<file path="src/rtl/seg7_pkg.sv">
// rtl/seg7_pkg.sv - shared segment codes, frame width and scan FSM state type
package seg7_pkg;

    localparam int FRAME_W = 16;

    // Common-anode, active-low, bit order {dp,g,f,e,d,c,b,a}; dp held off
    localparam logic [7:0] SEG_0     = 8'hC0;
    localparam logic [7:0] SEG_1     = 8'hF9;
    localparam logic [7:0] SEG_2     = 8'hA4;
    localparam logic [7:0] SEG_3     = 8'hB0;
    localparam logic [7:0] SEG_4     = 8'h99;
    localparam logic [7:0] SEG_5     = 8'h92;
    localparam logic [7:0] SEG_6     = 8'h82;
    localparam logic [7:0] SEG_7     = 8'hF8;
    localparam logic [7:0] SEG_8     = 8'h80;
    localparam logic [7:0] SEG_9     = 8'h90;
    localparam logic [7:0] SEG_BLANK = 8'hFF;

    typedef enum logic [1:0] {
        LOAD  = 2'd0,
        SHIFT = 2'd1,
        LATCH = 2'd2,
        HOLD  = 2'd3
    } state_t;

endpackage

</file>
<file path="src/rtl/bcd_to_seg7.sv">
// rtl/bcd_to_seg7.sv - combinational BCD to active-low 7-segment code, non-BCD blanks
module bcd_to_seg7
    import seg7_pkg::*;
(
    input  logic [3:0] bcd_i,
    output logic [7:0] seg_o
);

    always_comb begin
        seg_o = SEG_BLANK;
        case (bcd_i)
            4'd0:    seg_o = SEG_0;
            4'd1:    seg_o = SEG_1;
            4'd2:    seg_o = SEG_2;
            4'd3:    seg_o = SEG_3;
            4'd4:    seg_o = SEG_4;
            4'd5:    seg_o = SEG_5;
            4'd6:    seg_o = SEG_6;
            4'd7:    seg_o = SEG_7;
            4'd8:    seg_o = SEG_8;
            4'd9:    seg_o = SEG_9;
            default: seg_o = SEG_BLANK;
        endcase
    end

endmodule

</file>
<file path="src/rtl/hc595_scan_driver.sv">
// rtl/hc595_scan_driver.sv - 4-digit multiplexed display driver over a two-chip 74HC595 chain
// Optional: LEADING_ZERO_BLANK_EN blanks leading zeros of the snapshot (units digit never blanked).
module hc595_scan_driver
    import seg7_pkg::*;
#(
    parameter int CLK_DIV     = 4,
    parameter int HOLD_CYCLES = 1000
) (
    input  logic       clk,
    input  logic       rst,
    input  logic [3:0] dig_0,
    input  logic [3:0] dig_1,
    input  logic [3:0] dig_2,
    input  logic [3:0] dig_3,
    output logic       dio,
    output logic       sclk,
    output logic       rclk,
    output logic [1:0] scan_idx
);

    localparam int DIV_W  = (CLK_DIV > 1) ? $clog2(CLK_DIV) : 1;
    localparam int HOLD_W = (HOLD_CYCLES > 1) ? $clog2(HOLD_CYCLES) : 1;
    localparam int BIT_W  = $clog2(FRAME_W);

    localparam logic [DIV_W-1:0]  DIV_LAST  = DIV_W'(CLK_DIV - 1);
    localparam logic [HOLD_W-1:0] HOLD_LAST = HOLD_W'(HOLD_CYCLES - 1);
    localparam logic [BIT_W-1:0]  BIT_LAST  = BIT_W'(FRAME_W - 1);

    state_t               state_q;
    logic [3:0][3:0]      snap_q;
    logic [FRAME_W-1:0]   shreg_q;
    logic [DIV_W-1:0]     div_q;
    logic [HOLD_W-1:0]    hold_q;
    logic [BIT_W-1:0]     bit_q;
    logic                 phase_q;
    logic                 dio_q;
    logic                 sclk_q;
    logic                 rclk_q;
    logic [1:0]           scan_q;

    logic [3:0][3:0]      live_digits;
    logic [3:0][3:0]      src_digits;
    logic [3:0]           lz_blank;
    logic [7:0]           seg_raw;
    logic [7:0]           seg_sel;
    logic [FRAME_W-1:0]   frame_d;

    assign live_digits = {dig_3, dig_2, dig_1, dig_0};
    // Digit 0's LOAD is also the snapshot capture, so its frame must see the live inputs
    assign src_digits  = (scan_q == 2'd0) ? live_digits : snap_q;

`ifdef LEADING_ZERO_BLANK_EN
    always_comb begin
        lz_blank    = 4'b0000;
        lz_blank[3] = (src_digits[3] == 4'd0);
        lz_blank[2] = lz_blank[3] && (src_digits[2] == 4'd0);
        lz_blank[1] = lz_blank[2] && (src_digits[1] == 4'd0);
    end
`else
    assign lz_blank = 4'b0000;
`endif

    bcd_to_seg7 u_bcd_to_seg7 (
        .bcd_i (src_digits[scan_q]),
        .seg_o (seg_raw)
    );

    assign seg_sel = lz_blank[scan_q] ? SEG_BLANK : seg_raw;
    assign frame_d = {seg_sel, 8'h01 << scan_q};

    always_ff @(posedge clk or posedge rst) begin
        if (rst) begin
            state_q <= LOAD;
            snap_q  <= '0;
            shreg_q <= '0;
            div_q   <= '0;
            hold_q  <= '0;
            bit_q   <= '0;
            phase_q <= 1'b0;
            dio_q   <= 1'b0;
            sclk_q  <= 1'b0;
            rclk_q  <= 1'b0;
            scan_q  <= 2'd0;
        end else begin
            case (state_q)
                LOAD: begin
                    if (scan_q == 2'd0) snap_q <= live_digits;
                    shreg_q <= frame_d;
                    dio_q   <= frame_d[FRAME_W-1];
                    sclk_q  <= 1'b0;
                    rclk_q  <= 1'b0;
                    div_q   <= '0;
                    bit_q   <= '0;
                    phase_q <= 1'b0;
                    state_q <= SHIFT;
                end
                SHIFT: begin
                    if (div_q == DIV_LAST) begin
                        div_q <= '0;
                        if (!phase_q) begin
                            phase_q <= 1'b1;
                            sclk_q  <= 1'b1;
                        end else begin
                            // dio only moves on the same edge that drops sclk
                            phase_q <= 1'b0;
                            sclk_q  <= 1'b0;
                            if (bit_q == BIT_LAST) begin
                                rclk_q  <= 1'b1;
                                state_q <= LATCH;
                            end else begin
                                bit_q   <= bit_q + 1'b1;
                                shreg_q <= {shreg_q[FRAME_W-2:0], 1'b0};
                                dio_q   <= shreg_q[FRAME_W-2];
                            end
                        end
                    end else begin
                        div_q <= div_q + 1'b1;
                    end
                end
                LATCH: begin
                    if (div_q == DIV_LAST) begin
                        div_q   <= '0;
                        rclk_q  <= 1'b0;
                        hold_q  <= '0;
                        state_q <= HOLD;
                    end else begin
                        div_q <= div_q + 1'b1;
                    end
                end
                HOLD: begin
                    if (hold_q == HOLD_LAST) begin
                        scan_q  <= scan_q + 2'd1;
                        state_q <= LOAD;
                    end else begin
                        hold_q <= hold_q + 1'b1;
                    end
                end
                default: state_q <= LOAD;
            endcase
        end
    end

    assign dio      = dio_q;
    assign sclk     = sclk_q;
    assign rclk     = rclk_q;
    assign scan_idx = scan_q;

endmodule

</file>
<file path="config.mk">
export PLATFORM = ihp-sg13g2
export DESIGN_NAME = hc595_scan_driver
export DESIGN_NICKNAME = d
export VERILOG_FILES = /design/src/rtl/seg7_pkg.sv /design/src/rtl/bcd_to_seg7.sv /design/src/rtl/hc595_scan_driver.sv
export SDC_FILE = /design/constraint.sdc
export NUM_CORES = 1
export LEC_CHECK = 0
export BUFFER_PORTS_ARGS = -buffer_cell sg13g2_buf_2
export CORE_ASPECT_RATIO = 1.75
export CORE_UTILIZATION = 55
export CTS_BUF_LIST = sg13g2_buf_4 sg13g2_buf_8
export CTS_CLUSTER_SIZE = 6
export DETAILED_ROUTE_END_ITERATION = 8
export GPL_TIMING_DRIVEN = 0
export MAX_ROUTING_LAYER = Metal4
export PLACE_DENSITY = 0.77
export SKIP_LAST_GASP = 1
export SLEW_MARGIN = 25
export SYNTH_ARGS = -nofsm -noshare
export SYNTH_HDL_FRONTEND = slang
export SYNTH_SLANG_ARGS = --single-unit
</file>
<file path="constraint.sdc">
create_clock -name clk -period 3.1 [get_ports clk]
set_input_delay 0.465 -clock clk [delete_from_list [all_inputs] [get_ports clk]]
set_output_delay 0.465 -clock clk [all_outputs]
set_load 0.02 [all_outputs]
</file>
<file path="ihp-sg13g2_excerpts/config.mk">
# From ihp-sg13g2/config.mk (excerpt)
# A value set with ?= is a default, which the design's own settings replace.
export DONT_USE_CELLS += \
sg13g2_lgcp_1 \
sg13g2_sighold \
sg13g2_slgcp_1 \
sg13g2_dfrbp_2
export MIN_ROUTING_LAYER    ?= Metal2
export MAX_ROUTING_LAYER    ?= Metal5
</file>
<file path="ihp-sg13g2_excerpts/tech.lef">
# From ihp-sg13g2/lef/sg13g2_tech.lef (excerpt)
LAYER Metal1
  TYPE ROUTING ;
  DIRECTION HORIZONTAL ;
  PITCH 0.42 ;
  WIDTH 0.16 ;
END Metal1
LAYER Metal2
  TYPE ROUTING ;
  DIRECTION VERTICAL ;
  PITCH 0.48 ;
  WIDTH 0.20 ;
END Metal2
LAYER Metal3
  TYPE ROUTING ;
  DIRECTION HORIZONTAL ;
  PITCH 0.42 ;
  WIDTH 0.20 ;
END Metal3
LAYER Metal4
  TYPE ROUTING ;
  DIRECTION VERTICAL ;
  PITCH 0.48 ;
  WIDTH 0.20 ;
END Metal4
LAYER Metal5
  TYPE ROUTING ;
  DIRECTION HORIZONTAL ;
  PITCH 0.42 ;
  WIDTH 0.20 ;
END Metal5
# From ihp-sg13g2/lef/sg13g2_stdcell.lef (excerpt)
SITE CoreSite
  CLASS CORE ;
  SIZE 0.48 BY 3.78 ;
END CoreSite
</file>
<file path="ihp-sg13g2_excerpts/setRC.tcl">
# From ihp-sg13g2/setRC.tcl (excerpt)
# Resistance in kohm and capacitance in pF, per um of wire. Final timing uses extracted values instead.
set_layer_rc -layer Metal2 -resistance 2.53519E-03 -capacitance 1.69121E-04
set_layer_rc -layer Metal3 -resistance 1.54329E-03 -capacitance 1.82832E-04
set_layer_rc -layer Metal4 -resistance 6.31424E-04 -capacitance 1.66454E-04
set_layer_rc -layer Metal5 -resistance 6.84051E-04 -capacitance 8.57431E-05
set_wire_rc -signal -resistance 2.07259E-03 -capacitance 1.73072E-04
set_wire_rc -clock -resistance 2.48603E-03 -capacitance 1.44812E-04
</file>
<file path="ihp-sg13g2_excerpts/cells.lib">
/* Excerpt of the cell library that the flow read, with its values unchanged. It holds, for a
   selection of cell families, the type with the most total area after synthesis (run 1). It also
   covers part of the worst setup path after synthesis (run 1). Delay tables are given for some arcs
   of that path. Other cells, attributes and tables are omitted. */
/* ihp-sg13g2/lib/sg13g2_stdcell_typ_1p20V_25C.lib */
library (sg13g2_stdcell_typ_1p20V_25C) {
  delay_model : table_lookup;
  capacitive_load_unit (1,pf);
  leakage_power_unit : "1pW";
  time_unit : "1ns";
  voltage_unit : "1V";
  nom_temperature : 25;
  nom_voltage : 1.2;
  operating_conditions (sg13g2_stdcell_typ_1p20V_25C) {
    process : 1;
    temperature : 25;
    voltage : 1.2;
  }
  lu_table_template (TIMING_DELAY_7x7ds1) {
    variable_1 : input_net_transition;
    variable_2 : total_output_net_capacitance;
  }
  cell (sg13g2_dfrbpq_1) {
    area : 48.9888;
    cell_leakage_power : 510.516;
    pin (Q) {
      direction : "output";
      function : "IQ";
    }
    pin (CLK) {
      direction : "input";
      capacitance : 0.00276968;
    }
    pin (D) {
      direction : "input";
      capacitance : 0.00141962;
    }
    pin (RESET_B) {
      direction : "input";
      capacitance : 0.00508666;
    }
    ff (IQ,IQN) {
      clear : "RESET_B'";
      clocked_on : "CLK";
      next_state : "D";
    }
  }
  cell (sg13g2_mux2_1) {
    area : 18.144;
    cell_leakage_power : 246.339;
    pin (X) {
      direction : "output";
      function : "(!S*A0)+(S*A1)";
    }
    pin (A0) {
      direction : "input";
      capacitance : 0.00278055;
    }
    pin (A1) {
      direction : "input";
      capacitance : 0.00288461;
    }
    pin (S) {
      direction : "input";
      capacitance : 0.00505031;
    }
  }
  cell (sg13g2_mux4_1) {
    area : 38.1024;
    pin (X) {
      direction : "output";
      function : "(A0*(!S0*!S1))+(A1*(S0*!S1))+(A2*(!S0*S1))+(A3*(S0*S1))";
      timing () {
        related_pin : "A0";
        timing_sense : positive_unate;
        timing_type : combinational;
        cell_fall (TIMING_DELAY_7x7ds1) {
          index_1 ("0.0186, 0.0966, 0.174, 0.3294, 0.6408, 1.263, 2.5074");
          index_2 ("0.001, 0.0234, 0.039, 0.0648, 0.108, 0.18, 0.3");
          values ( \
            "0.160107, 0.239196, 0.27888, 0.338862, 0.435718, 0.595361, 0.860521", \
            "0.191998, 0.271473, 0.310727, 0.371028, 0.467848, 0.627889, 0.89278", \
            "0.216852, 0.296916, 0.336302, 0.396654, 0.493608, 0.653345, 0.920447", \
            "0.257202, 0.339716, 0.37964, 0.440488, 0.537758, 0.697489, 0.962998", \
            "0.316184, 0.404079, 0.445711, 0.507291, 0.604985, 0.765144, 1.03061", \
            "0.394519, 0.49329, 0.537469, 0.601333, 0.699728, 0.859713, 1.12546", \
            "0.494955, 0.611746, 0.660329, 0.728932, 0.831233, 0.99216, 1.25803" \
          );
        }
      }
    }
    pin (A0) {
      direction : "input";
      capacitance : 0.0027824;
    }
    pin (A1) {
      direction : "input";
      capacitance : 0.00275974;
    }
    pin (A2) {
      direction : "input";
      capacitance : 0.00278105;
    }
    pin (A3) {
      direction : "input";
      capacitance : 0.00284281;
    }
    pin (S0) {
      direction : "input";
      capacitance : 0.00824878;
    }
    pin (S1) {
      direction : "input";
      capacitance : 0.00501805;
    }
  }
  cell (sg13g2_nand2_1) {
    area : 7.2576;
    cell_leakage_power : 81.2456;
    pin (Y) {
      direction : "output";
      function : "!(A*B)";
    }
    pin (A) {
      direction : "input";
      capacitance : 0.00288593;
    }
    pin (B) {
      direction : "input";
      capacitance : 0.00297812;
    }
  }
  cell (sg13g2_o21ai_1) {
    area : 9.072;
    cell_leakage_power : 126.64;
    pin (Y) {
      direction : "output";
      function : "!((A1+A2)*B1)";
    }
    pin (A1) {
      direction : "input";
      capacitance : 0.00337155;
    }
    pin (A2) {
      direction : "input";
      capacitance : 0.0033406;
    }
    pin (B1) {
      direction : "input";
      capacitance : 0.00320963;
    }
  }
  cell (sg13g2_or2_1) {
    area : 9.072;
    pin (X) {
      direction : "output";
      function : "(A+B)";
      timing () {
        related_pin : "A";
        timing_sense : positive_unate;
        timing_type : combinational;
        cell_fall (TIMING_DELAY_7x7ds1) {
          index_1 ("0.0186, 0.0966, 0.174, 0.3294, 0.6408, 1.263, 2.5074");
          index_2 ("0.001, 0.0234, 0.039, 0.0648, 0.108, 0.18, 0.3");
          values ( \
            "0.0927283, 0.157376, 0.193404, 0.251186, 0.347438, 0.507274, 0.773598", \
            "0.122088, 0.187558, 0.223618, 0.281505, 0.377676, 0.537585, 0.803749", \
            "0.142595, 0.209748, 0.246085, 0.304107, 0.400403, 0.56034, 0.826462", \
            "0.172335, 0.242905, 0.279786, 0.338107, 0.434607, 0.594686, 0.861024", \
            "0.213307, 0.291009, 0.328787, 0.387454, 0.484162, 0.64445, 0.910705", \
            "0.26711, 0.357022, 0.396859, 0.456482, 0.553222, 0.713341, 0.979829", \
            "0.336375, 0.446058, 0.490839, 0.553883, 0.653295, 0.813734, 1.08136" \
          );
        }
      }
    }
    pin (A) {
      direction : "input";
      capacitance : 0.00246875;
    }
    pin (B) {
      direction : "input";
      capacitance : 0.00229712;
    }
  }
}
</file>
# Cells and area after synthesis (run 1), for the excerpt's cell types
[synth_cells_by_type]
columns = ["cell", "n", "total_area_um2"]
rows = [
  ["dfrbpq_1", 50, 2449.4],
  ["mux2_1", 14, 254.0],
  ["o21ai_1", 25, 226.8],
  ["mux4_1", 4, 152.4],
  ["nand2_1", 18, 130.6],
  ["or2_1", 2, 18.1],
  ["other types (24)", 132, 1324.2],
  ["all cells", 245, 4555.6],
]

# Worst setup path after synthesis (run 1), arc by arc
# OpenSTA, ideal clock, no wires.
[synth_launch]
kind = "input to register"
port_arrival_ns = 0.4650
[synth_path_arcs]
columns = ["cell", "arc", "edge_in_out", "input_transition_ns", "fanout", "load_cap_pF", "arc_delay_ns"]
rows = [
  ["mux4_1", "A0->X", "fall->fall", 0.0000, 8, 0.0232, 0.2306],
  ["or2_1", "A->X", "fall->fall", 0.1001, 2, 0.0064, 0.1389],
  ["o21ai_1", "A1->Y", "fall->rise", 0.0389, 1, 0.0035, 0.0916],
  ["o21ai_1", "A1->Y", "rise->fall", 0.0745, 2, 0.0058, 0.0872],
  ["a22oi_1", "B1->Y", "fall->rise", 0.0588, 1, 0.0014, 0.0752],
]
[synth_path_end]
arrival_time_ns = 1.0886
required_time_ns = 2.9718
path_slack_ns = 1.8832

==> results.txt, run 1 <==
----------------------------------------------------
[Final layout]
  Share of cells above drive strength 1 ... 14.2%
  Area delta synth->final ... 11.2%
  Finished Cell Area ... 5060 um^2
  Fillers ... 401
  # nets final ... 316
  Number of diodes ... 0
  Final instance count without filler cells ... 302

[Synth]
  Yosys top cell area share ... 53.8%
  Library cell with the largest summed area after synthesis ... dfrbpq_1
  Avg Inst Size Synth ... 18.6 um^2
  Leading cell type by number of instances after synthesis ... dfrbpq_1
  Main synth FF type ... dfrbpq_1
  YS warnings ... 1
  Net Count, Synth ... 263
  Post-synthesis instance area ... 4560 um^2
  Number of library cell types mapped by synthesis ... 30
  Mapped Cells ... 245
  Fraction of the yosys area taken by sequential cells ... 53.8%
  Dominant cells by area after synthesis ... dfrbpq_1 54%, mux2_1 5.6%, o21ai_1 5.0%
  Synthesis-stage register bit count ... 50
  Most frequent cells after synthesis ... 50 x dfrbpq_1, 25 x o21ai_1, 20 x inv_1, 18 x nand2_1

[Flow run]
  # Max-Cap Violations ... 0

[Placement]
  Number of port buffers ... 22
  Placement-stage cell area ... 4900 um^2
  Estimated wirelength of the detail-placed design ... 5600 um
  Placed Cells incl. Taps ... 287
  Placer's final routability congestion estimate ... 0.601

[CTS]
  Maximum clock insertion buffer count ... 2
  Clock latency on the worst-skew pair ... 0.24 ns
  CTS root buffer ... buf_4
  Post-cts hold buffer count ... 0
  TritonCTS Buffers ... 9
  Setup fix buffers added after clock tree synthesis ... 0
  Clock-pin slew on the worst setup and hold paths ... 0.05 ns
  TritonCTS clock tree ... done
  Clock sink total ... 50
  Number of gates resized after CTS ... 0
  Maximum level of the CTS H-tree ... 3

[GRT]
  Total global routing overflow ... 0
  Via count of the first global-routing pass ... 1982
  Maximum number of pins on one net before global-route repair ... 9
  Total Routing Usage GR ... 9.83%
  Number of antenna violations at the first check in global routing ... 0
  Global-route wire length before repair ... 12400 um

[Power and ir drop]
  Cell-internal power ... 0.995 mW
  IR drop worst, VDD ... 1.33 mV
  Proportion of total power due to net switching ... 14.4%
  Clock share of power ... 22.1%
  Static leakage power ... 209 nW
  Fraction of power consumed by combinational cells ... 3.2%
  PD cells ... 230 nW/um^2
  Overall power consumption ... 1.16 mW
  Switching power summed over all nets ... 0.167 mW
  Sequential cell fraction of total power ... 74.7%

[Die]
  Chip width ... 104 um
  Overall die height ... 155 um
  Initial Util ... 57.0%
  N_taps ... 0
  I/O pin count ... 23
  Area of the core ... 7990 um^2
  Die area ... 16100 um^2
  Rows ... 31

[Worst setup path]
  Critical-path maximum fanout ... 8
  Worst path arrival time ... 1.78 ns
  Sort of element at the start of the critical path ... flop
  Max stage delay on crit path ... 0.33 ns
  Critical path's slowest cell ... mux4_1
  Worst Path Required ... 3.22 ns
  Critical path class ... reg -> reg
  Element type at the critical path end ... flop
  Worst-path cell chain ... buf_16, buf_1, mux4_1, buf_4, buf_1, a221oi_1, a221oi_1, a21o_1

[Timing]
  Unrepaired setup endpoints after global routing ... false
  Hold Fails Final Rpt ... 0
  Highest clock rate ... 604 MHz
  Max-fanout violation count ... 0
  Finish-stage setup viols ... 0
  Worst rel slew slack ... 88.1%
  Crit share post-route ... 53.4%
  Clock skew after layout ... 0.00677 ns
  Actual transition at the worst max-transition pin ... 0.299 ns
  Setup_tns ... 0 ns
  Worst Hold Slack ... 0.291 ns
  Minimum clock period ... 1.65 ns
  Number of pins exceeding their max-slew limit in the final report ... 0

[Worst hold path]
  Worst min path class ... reg -> reg

[Drt]
  Drt initial violations ... 154
  Remaining routing DRC violations ... 0
  Total via count after detailed routing ... 1974
  Average routed wire per standard cell ... 24.7 um
  DR vias/cell ... 6.54
  First-pass iteration count of the detailed router ... 4
  Number of nets with antenna violations after detailed routing ... 0
  Overall routed net length ... 7470 um

[Run status]
  Result of the run ... completed

----------------------------------------------------
[path summary, 6_finish.rpt]
check	startpoint	end	slack (ns)	cells past startpoint
min reg2reg	shreg_q[10]	shreg_q[10]	0.29	2
min	shreg_q[10]	shreg_q[10]	0.29	2
max in group asynchronous	rst	snap_q[4]	2.16	4
max reg2reg	scan_idx[0]	shreg_q[13]	1.45	8
max	scan_idx[0]	shreg_q[13]	1.45	8
min in group asynchronous	rst	state_q[1]	0.63	3
[state kept, by name, summed over array words and instances (netlist names)]
signal and cells:
bit_q 4, shreg_q 15, scan_idx 2, div_q 2
dio 1, sclk 1, hold_q 10, snap_q 12
rclk 1, state_q 2
[cells by family after synthesis]
kind of cell | share of synthesized area (%)
and+or+nand+nor | 15.9
AOI/OAI and AO/OA | 12.3
DFF | 53.8
buffers and inverters | 5.97
muxes | 8.92
xor gates and xnor gates | 3.19
[layout make-up]
class / instances / area, um^2 / share of cell area (%)
buffer: 13 / 163 / 3.22
clock buffer: 9 / 131 / 2.58
clock inverter: 6 / 32.7 / 0.645
inverter: 20 / 109 / 2.15
multi-input combinational: 162 / 1830 / 36.2
sequential: 50 / 2450 / 48.4
timing repair buffer: 42 / 345 / 6.81
[per-layer routing]
layer | routed length (um) | global-route usage (%)
Metal5 | 0 | -
Metal3 | 2900 | 9.50
Metal4 | 165 | 0.0303
Metal2 | 4410 | 20.1
[power groups by stage]
stage	Combinational [mW]	Sequential (mW)	Clock, mW
3_5_place_dp	0.0368	0.880	0
6_report	0.0368	0.869	0.257
2_1_floorplan	0.0208	0.881	0
3_3_place_gp	0.0333	0.882	0
4_1_cts	0.0369	0.869	0.259
5_1_grt	0.0407	0.869	0.282
[cells in the final DEF (no fill, tap or decap), types with 4 or more instances in the layout]
cell type,count
dfrbpq_1,50
nand2_1,18
nand2b_1,4
nand3b_1,4
nor2_1,13
inv_1,26
nand3_1,8
a22oi_1,9
buf_4,12
mux4_1,4
buf_1,24
mux2_1,14
o21ai_1,25
a21oi_1,14
nor3_1,10
a21o_1,5
buf_2,27
xnor2_1,7
[stage by stage]
step,setup slack (ns),utilization [%]
2_1_floorplan,1.55,-
3_3_place_gp,1.17,59.5
3_5_place_dp,1.46,61.4
4_1_cts,1.44,63.4
5_1_grt,1.36,63.4
6_report,1.45,63.4
[critical path: cells and delay by family (launching register included)]
kind | cells | cell delay (ns)
AOI/OAI and AO/OA | 3 | 0.39
buffers and inverters | 4 | 0.59
muxes | 1 | 0.33
DFF | 1 | 0.23
(Power assumes the default switching activity.)
==> inputs of run 2 (changes only) <==
CORE_UTILIZATION = 54   (was 55)
PLACE_DENSITY = 0.79   (was 0.77)
clock period = 1.3 ns   (was 3.1 ns; I/O delays follow)
==> run 2 against run 1 <==
Against the previous run: clock power up 140%; sequential power up 140%; global-route usage up 0.29 points; hold slack worse by 0.14 ns; count of clock-buffer cells in the layout unchanged; critical path depth up 1; first-iteration DRC count up 34%; total power up 140%; die area up 1.3%; register-to-register slack worse by 1.4 ns; via count up 3.7%; critical path type unchanged.
==> results.txt, run 2 (same netlist as run 1, synthesis figures left out) <==
----------------------------------------------------
[Final layout]
  Number of diodes ... 0
  Most frequent standard cell in the layout excluding fill and tap cells ... dfrbpq_1
  Number of flip-flops in the largest register ... 15
  Largest regs ... shreg_q x15, snap_q x12, hold_q x10
  Area delta synth->final ... 16.3%
  Fillers ... 394
  # nets final ... 336
  Commonest non-fill, non-tap cells in the layout ... 46 x dfrbpq_1, 34 x buf_1, 30 x buf_2, 25 x inv_1, 25 x o21ai_1
  Share of cells above drive strength 1 ... 19.3%
  Register with the most flip-flops ... shreg_q

[GRT]
  Total global routing overflow ... 0
  Total Routing Usage GR ... 10.1%
  Maximum number of pins on one net before global-route repair ... 9
  Via count of the first global-routing pass ... 2057
  Global-route wire length before repair ... 13000 um
  Number of antenna violations at the first check in global routing ... 0

[Worst setup path]
  Worst-path cell chain ... nand3_1, or2_1, o21ai_1, buf_4, buf_4, buf_4, buf_4, a22oi_1, inv_1
  Reg-to-reg startpoint ... bit_q[1]
  Worst reg2reg path endpoint ... shreg_q[4]
  Worst path arrival time ... 1.35 ns
  Kind of cell adding the most delay to the critical path ... buffers and inverters
  Worst Path Required ... 1.42 ns
  Path depth of the worst reg2reg path ... 9
  Cell mode on critical path ... buf_4
  Max stage delay on crit path ... 0.21 ns
  Critical path's slowest cell ... dfrbpq_2
  Critical-path maximum fanout ... 8
  Sum of buffers and inverters on the critical path ... 5
  Reg2Reg Setup Slack ... 0.06 ns
  Element type at the critical path end ... flop
  Critical path class ... reg -> reg
  Launch point of the worst path ... bit_q[1]
  Sort of element at the start of the critical path ... flop

[Timing]
  Number of pins exceeding their max-slew limit in the final report ... 0
  Highest clock rate ... 808 MHz
  Finish-stage setup viols ... 0
  Hold Fails Final Rpt ... 0
  Unrepaired setup endpoints after global routing ... true
  Clock skew after layout ... 0.00764 ns
  Actual transition at the worst max-transition pin ... 0.242 ns
  Worst Hold Slack ... 0.147 ns
  Worst rel slew slack ... 90.3%
  Max-fanout violation count ... 0
  Final setup margin ... 0.0631 ns
  Minimum clock period ... 1.24 ns
  Crit share post-route ... 95.1%

[CTS]
  Clock-pin slew on the worst setup and hold paths ... 0.05 ns
  Maximum clock insertion buffer count ... 2
  Maximum level of the CTS H-tree ... 3
  CTS root buffer ... buf_4
  Clock sink total ... 50
  TritonCTS clock tree ... done
  TritonCTS Buffers ... 9
  Clock latency on the worst-skew pair ... 0.24 ns
  Post-cts hold buffer count ... 0

[Die]
  I/O pin count ... 23
  Area of the core ... 8100 um^2
  Chip width ... 104 um
  Initial Util ... 56.2%
  Overall die height ... 157 um
  Rows ... 31
  Die area ... 16300 um^2
  N_taps ... 0

[Drt]
  DR vias/cell ... 6.36
  Post-route Metal2 wirelength ... 4670 um
  First-pass iteration count of the detailed router ... 4
  Average routed wire per standard cell ... 24.6 um
  Overall routed net length ... 7910 um
  Sum of Metal3 wire segment lengths after detailed routing ... 2780 um
  Drt initial violations ... 207
  Metal4 wire length ... 464 um
  Total via count after detailed routing ... 2047
  Number of nets with antenna violations after detailed routing ... 0
  Remaining routing DRC violations ... 0

[Placement]
  Number of port buffers ... 22
  Estimated wirelength of the detail-placed design ... 5700 um
  Placer's final routability congestion estimate ... 0.612
  Pre-CTS WS ... -0.339 ns

[Power and ir drop]
  IR drop worst, VDD ... 4.42 mV
  PD cells ... 524 nW/um^2
  Static leakage power ... 206 nW

[Worst hold path]
  Worst min path class ... in -> reg
  Startpoint of the tightest hold check path ... dig_1[1]
  Worst Hold Path EP ... snap_q[5]
  Number of stages on the worst hold path ... 2

[Flow run]
  # Max-Cap Violations ... 0

[Run status]
  Result of the run ... completed

----------------------------------------------------
## run 2: changes by cell type in the layout (fill, tap and decap cells not counted), sizes merged
cell / change
buf: +20
## run 2: worst max path at each step
stage | endpoint | slack [ns] | cells after the start
finish | shreg_q[4] | 0.06 | 9
global route | shreg_q[4] | -0.02 | 9
CTS | shreg_q[4] | 0.01 | 9
detailed placement | shreg_q[9] | -0.34 | 9
global placement | shreg_q[1] | -0.32 | 2
floorplan | bit_q[0] | 0.02 | 1
## run 2: layout make-up
cell class | count | area [um^2] | share of cell area (%)
Clock inverter | 6 | 32.7 | 0.616
Timing Repair Buffer | 63 | 591 | 11.2
Sequential cell | 50 | 2460 | 46.4
Buffer | 12 | 118 | 2.23
Inverter | 20 | 111 | 2.09
Multi-Input combinational cell | 162 | 1860 | 35.1
Clock buffer | 9 | 131 | 2.46
## run 2: metrics by stage
stage / power, mW / cells / utilization, % / instance area [um^2] / TNS, ns
finish: 2.78 / 322 / 65.4 / 5300 / 0
global route: 2.87 / 322 / 65.4 / 5300 / -0.0265
CTS: 2.79 / 305 / 63.3 / 5120 / 0
detailed placement: 2.19 / 287 / 60.5 / 4900 / -4.47
global placement: 2.18 / 267 / 58.7 / 4760 / -15.81
floorplan: 2.15 / 245 / - / 4560 / 0
## run 2: where the power goes
group	switching (mW)	internal [mW]
Sequential	0.00810	2.06
Clock	0.338	0.269
Combinational	0.0534	0.0460
## run 2: what timing repair did
item                       in CTS  in global routing
gates resized for setup        13                 15
pin swaps                       2                  9
setup endpoints to repair      21                 28
setup buffers                   3                 18
gates cloned                    0                  0
## run 2: layer usage
metal	vias to the layer above	part of all wire [%]	global-route usage, %
Metal1	1057	-	-
Metal2	914	59	21.4
Metal5	-	0	-
Metal4	0	5.9	0
Metal3	76	35	9.28
==> inputs of run 3 (changes only) <==
CELL_PAD_IN_SITES_DETAIL_PLACEMENT = 1   (was default)
CELL_PAD_IN_SITES_GLOBAL_PLACEMENT = 1   (was default)
CORE_UTILIZATION = 40   (was 54)
CTS_CLUSTER_DIAMETER = 30   (was default)
PLACE_DENSITY = default   (was 0.79)
PLACE_DENSITY_LB_ADDON = 0.1   (was default)
==> run 3 against run 2 <==
Against the previous run: global-route usage is 1.2 points lower; register-to-register slack hardly changed; clock power is 4.9% higher; combinational power is 1% lower; critical endpoint is now shreg_q[11]; highest routed layer unchanged.
==> results.txt, run 3 (same netlist as run 1, synthesis figures left out) <==
----------------------------------------------------
[Worst setup path]
  Element type at the critical path end ... flop
  Worst path arrival time ... 1.35 ns
  Worst Path Required ... 1.41 ns
  Critical path class ... reg -> reg
  Critical-path maximum fanout ... 8
  Sort of element at the start of the critical path ... flop

[Power and ir drop]
  PD cells ... 520 nW/um^2
  IR drop worst, VDD ... 6.07 mV
  Static leakage power ... 341 nW
  Overall power consumption ... 2.81 mW

[GRT]
  Global-route wire length before repair ... 14300 um
  Total Routing Usage GR ... 8.94%
  Number of antenna violations at the first check in global routing ... 0
  Maximum number of pins on one net before global-route repair ... 9
  Total global routing overflow ... 0
  Via count of the first global-routing pass ... 2157

[CTS]
  Post-cts hold buffer count ... 0
  CTS root buffer ... buf_4
  Maximum level of the CTS H-tree ... 3
  Maximum clock insertion buffer count ... 2
  TritonCTS clock tree ... done
  TritonCTS Buffers ... 9
  Clock sink total ... 50
  Clock latency on the worst-skew pair ... 0.24 ns
  Clock-pin slew on the worst setup and hold paths ... 0.05 ns

[Die]
  N_taps ... 0
  I/O pin count ... 23
  Overall die height ... 176 um
  Rows ... 36
  Initial Util ... 41.8%
  Die area ... 20400 um^2
  Area of the core ... 10900 um^2
  Chip width ... 116 um

[Drt]
  Drt initial violations ... 77
  DR vias/cell ... 6.22
  Average routed wire per standard cell ... 27.5 um
  Number of nets with antenna violations after detailed routing ... 0
  First-pass iteration count of the detailed router ... 4
  Total via count after detailed routing ... 2045
  Remaining routing DRC violations ... 0
  Overall routed net length ... 9040 um

[Final layout]
  Area delta synth->final ... 18.4%
  Share of cells above drive strength 1 ... 19.5%
  Most frequent standard cell in the layout excluding fill and tap cells ... dfrbpq_1
  Number of diodes ... 0
  Largest regs ... shreg_q x15, snap_q x12, hold_q x10
  Final instance count without filler cells ... 329
  Register with the most flip-flops ... shreg_q
  Register area ... 2450 um^2
  Commonest non-fill, non-tap cells in the layout ... 47 x dfrbpq_1, 37 x buf_1, 30 x buf_2, 26 x inv_1, 25 x o21ai_1
  Fillers ... 749
  # nets final ... 343
  Number of flip-flops in the largest register ... 15
  Total area of multi-input combinational cells ... 1860 um^2

[Timing]
  Crit share post-route ... 95.1%
  Highest clock rate ... 809 MHz
  Actual transition at the worst max-transition pin ... 0.243 ns
  Hold Fails Final Rpt ... 0
  Clock skew after layout ... 0.00460 ns
  Max-fanout violation count ... 0
  Finish-stage setup viols ... 0
  Number of pins exceeding their max-slew limit in the final report ... 0
  Setup_tns ... 0 ns
  Worst rel slew slack ... 90.3%
  Minimum clock period ... 1.24 ns
  Unrepaired setup endpoints after global routing ... true

[Placement]
  Placer's final routability congestion estimate ... 0.589
  Placed Cells incl. Taps ... 287
  Estimated wirelength of the detail-placed design ... 6270 um
  Number of port buffers ... 22

[Flow run]
  # Max-Cap Violations ... 0

[Run status]
  Result of the run ... completed

[Worst hold path]
  Worst min path class ... in -> reg

----------------------------------------------------
run 3: timing repair:
item / in CTS / in global routing
endpoints found under the setup margin: 22 / 23
gates resized for setup: 20 / 14
pin swaps: 4 / 9
setup buffers: 15 / 15
run 3: final cells by class:
type | instances | share of cell area, %
Clock buffer | 9 | 2.42
Sequential cell | 50 | 45.5
Buffer | 12 | 2.19
Timing Repair Buffer | 70 | 12.8
Clock inverter | 6 | 0.605
Multi-Input combinational cell | 162 | 34.5
Inverter | 20 | 2.02
run 3: metrics by stage:
stage	setup WS (ns)	utilization [%]	hold slack, ns	cell area [um^2]
after detailed placement	-0.341	44.9	0.277	4900
after global routing	-0.0242	49.5	0.111	5400
final	0.0634	49.5	0.139	5400
after floorplan	0.0226	-	0.262	4560
after global placement	-0.425	43.6	0.271	4760
after CTS	-0.0349	48.1	0.130	5250
run 3: power by group:
group | internal (mW) | switching (mW)
Clock | 0.269 | 0.367
Sequential | 2.06 | 0.00765
Combinational | 0.0453 | 0.0529
run 3: path summary, 6_finish.rpt:
kind,start,end,slack [ns],cells past startpoint
max in group asynchronous,rst,shreg_q[12],0.64,4
min in group asynchronous,rst,hold_q[8],0.34,3
max reg2reg,scan_idx[0],shreg_q[11],0.06,7
min reg2reg,shreg_q[14],shreg_q[14],0.29,2
max,scan_idx[0],shreg_q[11],0.06,7
min,dig_3[0],snap_q[12],0.14,2
run 3: worst max-delay path: stages, from the launching register on:
cell,delay [ns]
dfrbpq_2,0.22
buf_16,0.09
mux4_1,0.24
buf_2,0.09
o21ai_1,0.13
o21ai_1,0.08
o21ai_1,0.14
a22oi_1,0.10
run 3: layer usage:
metal | vias up | routed length (um) | track usage (%)
Metal2 | 936 | 5590 | 19.4
Metal1 | 1073 | - | -
Metal5 | - | 0 | -
Metal4 | 0 | 257 | 0
Metal3 | 36 | 3200 | 7.82
